`config.mk`:
```
export PLATFORM = asap7
export DESIGN_NAME = fm_phase_gen
export DESIGN_NICKNAME = d
export VERILOG_FILES = /design/src/rtl/fm_pkg.sv /design/src/rtl/fm_phase_ram.sv /design/src/rtl/fm_phase_gen.sv
export SDC_FILE = /design/constraint.sdc
export NUM_CORES = 1
export LEC_CHECK = 0
export BUFFER_PORTS_ARGS = -buffer_cell BUFx2_ASAP7_75t_R
export CELL_PAD_IN_SITES_DETAIL_PLACEMENT = 1
export CELL_PAD_IN_SITES_GLOBAL_PLACEMENT = 1
export CORE_UTILIZATION = 40
export CORNER = TC
export DETAILED_ROUTE_END_ITERATION = 8
export PLACE_DENSITY = 0.69
export SLEW_MARGIN = 15
export SYNTH_ARGS = -nofsm -noshare
export SYNTH_HDL_FRONTEND = slang
export SYNTH_SLANG_ARGS = --single-unit
```
`constraint.sdc`:
```
# times in ps, capacitances in fF
create_clock -name clk -period 1090 [get_ports clk]
set_input_delay 54.5 -clock clk [delete_from_list [all_inputs] [get_ports clk]]
set_output_delay 54.5 -clock clk [all_outputs]
set_load 5 [all_outputs]
```
`src/rtl/fm_pkg.sv`:
```
// Shared types and constants for the FM operator phase generator.
package fm_pkg;

  typedef enum logic {
    ST_CLEAR,
    ST_RUN
  } fm_state_e;

  localparam int unsigned LFSR_W     = 23;
  localparam int unsigned LFSR_TAP_A = 22;
  localparam int unsigned LFSR_TAP_B = 17;
  localparam logic [LFSR_W-1:0] LFSR_SEED = LFSR_W'(1);

  localparam int unsigned VCNT_W = 13;

  // MULT code to frequency multiplier (x2 scale, so code 0 means 0.5 -> 1).
  function automatic logic [4:0] mult_factor(input logic [3:0] code);
    logic [4:0] m;
    if (code == 4'd0)        m = 5'd1;
    else if (code <= 4'd10)  m = {code, 1'b0};
    else if (code == 4'd11)  m = 5'd20;
    else if (code <= 4'd13)  m = 5'd24;
    else                     m = 5'd30;
    return m;
  endfunction

endpackage

```
`src/rtl/fm_phase_ram.sv`:
```
// Per-operator phase accumulator storage: synchronous write, combinational read.
module fm_phase_ram #(
  parameter int DEPTH = 36,
  parameter int WIDTH = 19
) (
  input  logic                     clk,
  input  logic                     we,
  input  logic [$clog2(DEPTH)-1:0] waddr,
  input  logic [WIDTH-1:0]         wdata,
  input  logic [$clog2(DEPTH)-1:0] raddr,
  output logic [WIDTH-1:0]         rdata
);

  logic [WIDTH-1:0] mem [DEPTH];

  always_ff @(posedge clk) begin
    if (we && (int'(waddr) < DEPTH)) begin
      mem[waddr] <= wdata;
    end
  end

  assign rdata = (int'(raddr) < DEPTH) ? mem[raddr] : '0;

endmodule

```
`src/rtl/fm_phase_gen.sv`:
```
// Time-multiplexed FM operator phase generator with vibrato, hard sync,
// phase modulation offset and a rhythm noise LFSR.
module fm_phase_gen
  import fm_pkg::*;
#(
  parameter int NUM_OPS = 36,
  parameter int ACC_W   = 19,
  parameter int PHASE_W = 10
) (
  input  logic                       clk,
  input  logic                       reset,
  input  logic [$clog2(NUM_OPS)-1:0] op_sel,
  input  logic                       next,
  input  logic                       restart,
  input  logic [2:0]                 block,
  input  logic [9:0]                 fnum,
  input  logic [3:0]                 mult,
  input  logic                       vib,
  input  logic                       dvb,
  input  logic                       sync_en,
  input  logic [PHASE_W-1:0]         pm_offset,
  output logic                       ready,
  output logic [PHASE_W-1:0]         phase,
  output logic                       phase_valid,
  output logic                       wrap,
  output logic                       noise
);

  localparam int OP_W = $clog2(NUM_OPS);

  fm_state_e         state_q, state_d;
  logic [OP_W-1:0]   clr_idx_q, clr_idx_d;
  logic [VCNT_W-1:0] vcnt_q;
  logic [LFSR_W-1:0] lfsr_q;

  logic              clearing, accept, frame_end;
  logic [ACC_W-1:0]  rd_data, base, inc, vib_term, new_acc;
  logic [ACC_W+1:0]  sum;
  logic [15:0]       fw;
  logic [20:0]       scaled;
  logic [2:0]        vib_delta;

  logic              ram_we;
  logic [OP_W-1:0]   ram_waddr;
  logic [ACC_W-1:0]  ram_wdata;

  assign clearing  = (state_q == ST_CLEAR);
  assign accept    = next && (state_q == ST_RUN) &&
                     ({1'b0, op_sel} < (OP_W+1)'(NUM_OPS));
  assign frame_end = accept && (op_sel == OP_W'(NUM_OPS - 1));

  always_comb begin
    state_d   = state_q;
    clr_idx_d = clr_idx_q;
    if (state_q == ST_CLEAR) begin
      if (clr_idx_q == OP_W'(NUM_OPS - 1)) begin
        state_d   = ST_RUN;
        clr_idx_d = '0;
      end else begin
        clr_idx_d = clr_idx_q + 1'b1;
      end
    end
  end

  always_comb begin
    fw     = 16'(fnum) << block;
    scaled = 21'(fw) * 21'(mult_factor(mult));
    inc    = ACC_W'(scaled >> 2);

    vib_delta = fnum[9:7];
    if (vcnt_q[11:10] == 2'b11) vib_delta = vib_delta >> 1;
    if (!dvb)                   vib_delta = vib_delta >> 1;
    vib_term = '0;
    if (vib) vib_term = vcnt_q[VCNT_W-1] ? ~ACC_W'(vib_delta) : ACC_W'(vib_delta);

    // The wrap register doubles as the latched carry of the previous accepted step.
    base    = (restart || (sync_en && wrap)) ? '0 : rd_data;
    sum     = (ACC_W+2)'(base) + (ACC_W+2)'(inc) + (ACC_W+2)'(vib_term);
    new_acc = sum[ACC_W-1:0];
  end

  assign ram_we    = clearing || accept;
  assign ram_waddr = clearing ? clr_idx_q : op_sel;
  assign ram_wdata = clearing ? '0 : new_acc;

  fm_phase_ram #(
    .DEPTH (NUM_OPS),
    .WIDTH (ACC_W)
  ) u_ram (
    .clk   (clk),
    .we    (ram_we),
    .waddr (ram_waddr),
    .wdata (ram_wdata),
    .raddr (op_sel),
    .rdata (rd_data)
  );

  always_ff @(posedge clk or posedge reset) begin
    if (reset) begin
      state_q     <= ST_CLEAR;
      clr_idx_q   <= '0;
      ready       <= 1'b0;
      phase       <= '0;
      phase_valid <= 1'b0;
      wrap        <= 1'b0;
      vcnt_q      <= '0;
      lfsr_q      <= LFSR_SEED;
    end else begin
      state_q     <= state_d;
      clr_idx_q   <= clr_idx_d;
      ready       <= (state_q == ST_RUN);
      phase_valid <= accept;
      if (accept) begin
        phase <= new_acc[ACC_W-1 -: PHASE_W] + pm_offset;
        wrap  <= |sum[ACC_W+1:ACC_W];
      end
      if (frame_end) begin
        vcnt_q <= vcnt_q + 1'b1;
        lfsr_q <= {lfsr_q[LFSR_W-2:0], lfsr_q[LFSR_TAP_A] ^ lfsr_q[LFSR_TAP_B]};
      end
    end
  end

  assign noise = lfsr_q[LFSR_W-1];

endmodule

```
# --- Yosys cells after proc, flatten, opt, wreduce, memory -nomap -nowiden ---
# Memories as Yosys holds them, arrays and structs flattened.
# Index checks and enable logic that the tools add are counted.
# W data, S select, Z words.
op_classes:
  add_sub_neg: 5
  mul: 1
  n_div: 0
  magnitude_cmp: 5
  eq_ne: 4
  shifts: 1
  n_mux: 17
  n_bitwise: 3
  reduce_logical: 9
op_table:
  columns: ["cell", "count"]
  rows:
  - ["$mux W19", 5]
  - ["$add A20 B19 Y21", 1]
  - ["$mul A16 B5 Y21", 1]
  - ["$add A19 B19 Y20", 1]
  - ["$not A3 Y19", 1]
  - ["$lt A6 B6 Y1 const B", 3]
  - ["$shl A10 B3 Y16", 1]
  - ["$add A13 B1 Y13 const B", 1]
  - ["$eq A6 B6 Y1 const B", 2]
  - ["$mux W6", 2]
  - ["$add A10 B10 Y10", 1]
  - ["$mux W5", 2]
  - ["$mux W3", 3]
  - ["$le A4 B4 Y1 const B", 2]
  - ["$add A6 B1 Y6 const B", 1]
  - ["$logic_and A1 B1 Y1", 5]
  - ["$eq A4 B4 Y1 const B", 1]
  - ["$logic_not A4 Y1", 1]
  - ["$mux W1", 4]
  - ["$mux W4", 1]
  - ["$eq A2 B2 Y1 const B", 1]
  - ["$logic_or A1 B1 Y1", 2]
  - ["$reduce_or A2 Y1", 1]
  - ["$not A1 Y1", 1]
  - ["$xor A1 B1 Y1", 1]
word_totals:
  regBits: 56
  latchBits: 0
  ramBits: 684
  mem_bits_ro: 0
  in_bits: 40
  out_inout_bits: 14
  elab_cells: 54
  mem_count: 1
memory_table:
  columns: ["name", "words", "width", "read_ports", "rd_ports_with_merged_regs", "write_ports", "line", "rtl"]
  rows:
  - ["u_ram.mem", 36, 19, 1, 0, 1, "fm_phase_ram.sv:14", "logic [WIDTH-1:0] mem [DEPTH];"]

# --- Logic depth before layout (Yosys ltp) ---
# Gate-level depths: netlist of the first run.
depth:
  word_depth: 9
  mapped_depth: 33
  ltp_nobuf: 30

# --- Hierarchy ---
# Synthesis of the first run repeated with hierarchy kept, for this count alone.
hier_totals:
  hier_cells: 4603
  hier_area_um2: 571.915
modules_own_cells:
  columns: ["mod", "n_inst", "cells_per_inst", "area_each_um2", "seq_area_each_um2"]
  rows:
  - ["fm_phase_ram", 1, 3743, 463.484, 199.454]
  - ["fm_phase_gen", 1, 860, 108.431, 21.228]

# --- Worst setup path before layout of the first run ---
# Ideal clock, no wire load.
synth_path:
  kind: "in2reg"
  start: "input block[0]"
  end: "register phase[8]"
  setup_ps: 19.1
  arrival_time_ps: 1108.9
  required_ps: 1070.9
  slack_ps: -38.0
  cell_stages: 32
  path_buffers: 3
  path_cell_list: "BUFx3 BUFx4f INVx2 AO21x1 AND3x1 XNOR2x2 XNOR2x2 FAx1 OR2x2 AO22x1 BUFx2 FAx1 MAJx2 MAJx2 MAJx2 MAJx2 OA21x2 XNOR2x2 FAx1 XNOR2x2 OR4x1 OA211x2 XOR2x2 INVx1 FAx1 FAx1 MAJx2 MAJx2 MAJx2 MAJx2 XNOR2x1 AO21x1"
synth_via:
  elab_chain_cells: 5
synth_rtl:
  columns: ["item", "line", "rtl"]
  rows:
  - ["start, declared", "fm_phase_gen.sv:15", "input logic [2:0] block,"]
  - ["$shl A10 B3 Y16", "fm_phase_gen.sv:66", "fw = 16'(fnum) << block;"]
  - ["$mul A16 B5 Y21", "fm_phase_gen.sv:67", "scaled = 21'(fw) * 21'(mult_factor(mult));"]
  - ["$add A19 B19 Y20", "fm_phase_gen.sv:78", "sum = (ACC_W+2)'(base) + (ACC_W+2)'(inc) + (ACC_W+2)'(vib_term);"]
  - ["$add A20 B19 Y21", "fm_phase_gen.sv:78", null]
  - ["$add A10 B10 Y10", "fm_phase_gen.sv:114", "phase <= new_acc[ACC_W-1 -: PHASE_W] + pm_offset;"]
  - ["end signal, assigned", "fm_phase_gen.sv:114", null]
  - ["end, declared", "fm_phase_gen.sv:23", "output logic [PHASE_W-1:0] phase,"]
# Every way passes these cells.
# A chain may end at the register's enable or synchronous reset.

# --- Worst setup path in the final report of the first run ---
layout_path:
  start: "input block[0]"
  end: "memory u_ram.mem[25][18]"
layout_via:
  elab_chain_cells: 5
layout_rtl:
  columns: ["item", "line", "rtl"]
  rows:
  - ["$shl A10 B3 Y16", "fm_phase_gen.sv:66", null]
  - ["$mul A16 B5 Y21", "fm_phase_gen.sv:67", null]
  - ["$add A19 B19 Y20", "fm_phase_gen.sv:78", null]
  - ["$add A20 B19 Y21", "fm_phase_gen.sv:78", null]
  - ["$mux W19", "fm_phase_gen.sv:84", "assign ram_wdata = clearing ? '0 : new_acc;"]
  - ["end, declared", "fm_phase_ram.sv:14", null]
# Every way passes these cells.

==> results of run 1 <==
metal layers:
metal  up-vias  wire length [um]  track usage
M1       14500                 -            -
M2       21900              5750        0.249
M3        1353              6500        0.206
M4         103               859       0.0150
M5           0               148       0.0107
M6           0                 0            0
M7           -                 0            0
layout make-up:
class | instances | area, um^2 | share of cell area
tap | 346 | 10.1 | 0.0173
clock buffer | 60 | 15.0 | 0.0258
tie | 56 | 2.45 | 0.00421
clock inverter | 9 | 1.46 | 0.00251
timing repair buffer | 186 | 17.4 | 0.0298
sequential | 740 | 221 | 0.379
inverter | 127 | 5.74 | 0.00987
multi-input combinational | 3166 | 309 | 0.531
final timing paths:
check	endpoint	from	cells past startpoint	slack, ps
worst max-delay path	u_ram.mem[25][18]	block[0]	29	43
worst max register to register	u_ram.mem[25][18]	vcnt_q[12]	17	184
worst min-delay path	phase[7]	pm_offset[7]	4	10
worst min register to register	lfsr_q[14]	lfsr_q[14]	1	56
min in group asynchronous	vcnt_q[2]	reset	4	20
max in group asynchronous	lfsr_q[0]	reset	4	984
per-stage QoR:
stage | hold slack (ps) | setup WS [ps] | cell area, um^2
floorplan | 55.3 | 0.849 | 567
global placement | 56.8 | -79.5 | 565
detailed placement | 57.4 | -77.8 | 565
CTS | 0.329 | 28.0 | 582
global route | 3.68 | 10.3 | 582
finish | 9.54 | 43.0 | 582
cells by family (layout without fill, tap and decap cells):
group	count (synthesis)	count (layout)
DFF	740	740
buffers and inverters	510	382
AOI/OAI and AO/OA	1559	1559
xor gates and xnor gates	97	97
adders and majority gates	83	83
other	1	56
and+or+nand+nor	1427	1427
placed cells by master, fill, tap and decap left out, drive strengths merged, types with 66 or more instances in the layout:
cell / Yosys / final
NAND2: 80 / 80
OR2: 135 / 135
DFFHQN: 684 / 684
AO21: 1137 / 1137
INV: 127 / 133
XNOR2: 66 / 66
NOR2: 744 / 744
BUF: 383 / 246
AND2: 336 / 336
OA211: 194 / 194
worst max-delay path, delay by kind of cell:
kind,cells,cell delay (ps)
AOI/OAI and AO/OA,9,262
and+or+nand+nor,7,219
adders and majority gates,6,358
buffers and inverters,4,103
xor gates and xnor gates,3,118
repair_timing:
| item | 4_1_cts | 5_1_grt |
|---|---|---|
| setup buffers | 0 | 2 |
| hold buffers | 3 | 0 |
| endpoints found under the setup margin | 0 | 37 |
| endpoints found under the hold margin | 36 | 0 |
state kept, by name, summed over array words and instances, names as in the netlist:
name	count
clr_idx_q	6
phase_valid	1
vcnt_q	13
ready	1
phase	10
lfsr_q	23
state_q	1
u_ram.mem	684
wrap	1
power by group:
group	switching (mW)	internal (mW)
Clock	0.287	0.289
Sequential	0.0802	1.03
Combinational	0.802	0.580
Total	1.17	1.90
==> reports/results.ini, run 1 <==
[placed_design]
dp.cells = 4616
port_buffers = 53
dp_hpwl_um = 8230
gp_congestion = 0.563

[sta]
fmax_ghz = 0.955
layout_min_cycle_time_ps = 1047
setup_viol = 0
rsz0062_at_grt = false
clock_skew_ps = 14.5
fin_tns_setup_ps = 0
period_share = 0.961
worst_pin_slew_ps = 216
slew-limit-headroom = 0.325
hold_viol = 0
slew_violations = 0

[clock_network]
clock_sinks = 740
cts_root_buffer = BUFx8
cts_buffer_depth = 3
cts_buffers = 42
cts_max_level = 2
cts-resized-gates = 0
clk_latency_ps = 107
clkTransAtPathRegs_ps = 17
cts_tree = done

[setup_path]
worstSetupStartpointType = input pin
crit_path_max_fanout = 20
cp.arrival_ps = 1138
endpoint_kind = register
cp.required_ps = 1181
slowest_stage = FAx1
crit_type = in2reg
path_common_cell = FAx1
cpPeakStageDelay_ps = 81

[cells_and_area]
fillCellCount = 8369
drive_gt1_frac = 0.262
fin_util = 0.417
nNetsFinal = 4413
antennaDiodeCount = 0
syn_to_final_growth_pct = 3.32
stdcell_count = 4690

[logic_synthesis]
yosysWarnings = 1
synth_cell_types = 42
synth_compound_gate_area_share = 0.271
synth_fa_ha_area_frac = 0.0263
synth.area.top_cells = DFFHQNx1, AO21x1, NOR2x1
synth_xor_area_frac = 0.0277
ys_seq_elements = 740
synth_comb_area_leader = compound AO/OA/AOI/OAI gates
yosysTopAreaCellShare = 0.354
synth.cell_area_um2 = 563
async_flop_share = 0.0757
avgSynthCellArea_um2 = 0.128
synth_ff_type = DFFHQNx1
synth_top_area_cell = DFFHQNx1
seq_area_frac_synth = 0.392
yosys.area_share.simple = 0.223
yosys.cell_count.top_type = AO21x1
syn_inst = 4417
synth_common_cells = AO21x1, NOR2x1, DFFHQNx1, BUFx2, AND2x2

[route]
drc = 0
drt_iter0_markers = 795
routed_wl_um = 13300
firstDrtPassIters = 4
antenna_left = 0
vias = 37800
via_per_inst = 8.06
wl_per_cell_um = 2.83

[floorplanning]
ioPinCount = 54
die-area_mm2 = 0.00156
die_w_um = 39.5
num_rows = 138
core_area_mm2 = 0.00140
die_h_um = 39.5
initial_utilization = 0.403

[power_and_ir_drop]
power_mw = 3.07
p_per_area_mw_per_mm2 = 5280
peakVddDrop_uv = 3700
p_leak_nw = 521

[run_status]
status = complete, no violations

[flow_run]
drv_cap = 0

[global_routing]
grt_max_degree = 81
grt.total_usage = 0.0992
grt_overflow = 0
grt_pass1_wl_um = 19900
grt_pass1_vias = 35100

[min_path]
min_path_type = in2reg

Note: power is estimated with default switching activity, not from simulation.
==> run 2: changes to the inputs <==
CORE_UTILIZATION = 25   (was 40)
GPL_TIMING_DRIVEN = 0   (was not set)
PLACE_DENSITY = 0.48   (was 0.69)
==> reports/results.ini, run 2 (same netlist as run 1, synthesis figures left out) <==
[power_and_ir_drop]
p_leak_nw = 558
p_per_area_mw_per_mm2 = 5830
peakVddDrop_uv = 3790

[min_path]
worstHoldStart = pm_offset[7]
min_path_type = in2reg

[setup_path]
endpoint_kind = register
timing.rr.end = phase[8]
worstSetupStartpointType = input pin
reg2reg_slack_ps = 155
cp-startpoint = block[1]
path_common_cell = MAJx2
cpPeakStageDelay_ps = 71
crit_path_max_fanout = 10
crit_type = in2reg
cp.required_ps = 1161
endpoint = phase[9]
r2r_cells = 25
cp.arrival_ps = 1132
r2r-start = u_ram.mem[29][2]
slowest_stage = FAx1

[route]
routed_wl_um = 21900
wl_m4_um = 1520
drc = 0
m2_length_um = 9710
wl_per_cell_um = 4.31
drt_iter0_markers = 965
antenna_left = 0
via_per_inst = 8.44
firstDrtPassIters = 6
wl_m3_um = 10300
vias = 42800

[sta]
period_share = 0.973
holdWs_ps = 16.8
fmax_ghz = 0.943
layout_min_cycle_time_ps = 1061
clock_skew_ps = 13.8
slew-limit-headroom = 0.346
hold_viol = 0
slew_violations = 0
setup_viol = 0
worst_pin_slew_ps = 209
fin_tns_setup_ps = 0

[cells_and_area]
nNetsFinal = 4697
mostFrequentLayoutCell = AO21x1
largest_reg_flops = 684
syn_to_final_growth_pct = 8.57
drive_gt1_frac = 0.309
antennaDiodeCount = 0
layout_common_cells = AO21x1, NOR2x1, DFFHQNx1
top_regs = u_ram.mem x684, lfsr_q x23, vcnt_q x13
fillCellCount = 11500
regMostFlops = u_ram.mem

[clock_network]
cts_root_buffer = BUFx16f
clock_sinks = 740
cts_buffer_depth = 3
cts_tree = done
cts_max_level = 2
clk_latency_ps = 99
cts_buffers = 46
clkTransAtPathRegs_ps = 15

[placed_design]
port_buffers = 50
dp_hpwl_um = 16000
gp_congestion = 0.633

[global_routing]
grt_pass1_wl_um = 28700
grt.total_usage = 0.103
grt_overflow = 0
grt_pass1_vias = 36500
grt_max_degree = 26

[floorplanning]
die_w_um = 49.5
initial_utilization = 0.251
die-area_mm2 = 0.00245
num_rows = 175
core_area_mm2 = 0.00224
ioPinCount = 54
die_h_um = 49.5

[flow_run]
drv_cap = 0

[run_status]
status = complete, no violations

[run 2: layer usage]
metal	GRT usage	up-vias	part of all wire
M5	0.0125	4	0.015
M6	0	2	0.0010
M3	0.206	2048	0.47
M1	-	15100	-
M2	0.260	25500	0.44
M4	0.0236	174	0.069
M7	0.000721	-	0.00078
[run 2: worst min path at each step]
stage	end	slack [ps]	cells past startpoint
after floorplan	lfsr_q[10]	55	1
after global placement	lfsr_q[12]	57	1
after detailed placement	lfsr_q[12]	57	1
after CTS	phase[3]	2	4
after global routing	phase[3]	11	4
final	phase[7]	17	4
[run 2: area by class of cell]
class	instances	area [um^2]	area share
Timing Repair Buffer	84	7.00	0.0114
Sequential cell	740	221	0.361
Tap cell	438	12.8	0.0209
Clock buffer	76	23.8	0.0389
Buffer	382	28.9	0.0472
Tie cell	56	2.45	0.00401
Inverter	127	5.66	0.00925
Clock inverter	7	1.01	0.00165
Multi-Input combinational cell	3166	309	0.506
[run 2: per-stage QoR]
stage | instances | utilization | setup slack (ps) | cell area [um^2] | power [mW]
after floorplan | 4472 | - | 0.849 | 567 | 2.27
after global placement | 4960 | 0.260 | -197 | 583 | 2.75
after detailed placement | 4962 | 0.261 | -194 | 584 | 2.75
after CTS | 5058 | 0.272 | 0.0855 | 610 | 3.54
after global routing | 5076 | 0.273 | -1.74 | 612 | 3.66
final | 5076 | 0.273 | 29.2 | 612 | 3.57
[run 2: repair_timing]
item / CTS / global route
pin swaps: 6 / 11
hold buffers: 6 / 0
hold endpoints to repair: 59 / 0
setup endpoints to repair: 67 / 98
setup buffers: 7 / 19
gates resized for setup: 1 / 9
[run 2: report_power, final]
part	total, mW	internal [mW]	switching (mW)
clock network	0.801	0.482	0.319
registers	1.12	1.03	0.0841
logic	1.65	0.610	1.04
[run 2: critical path: cells and delay by family]
family / cells / cell delay [ps]
XOR/XNOR: 5 / 189
AO/OA/AOI/OAI: 8 / 273
buffers and inverters: 7 / 139
AND/OR/NAND/NOR: 3 / 85
adder cells (fa/ha/maj): 10 / 381
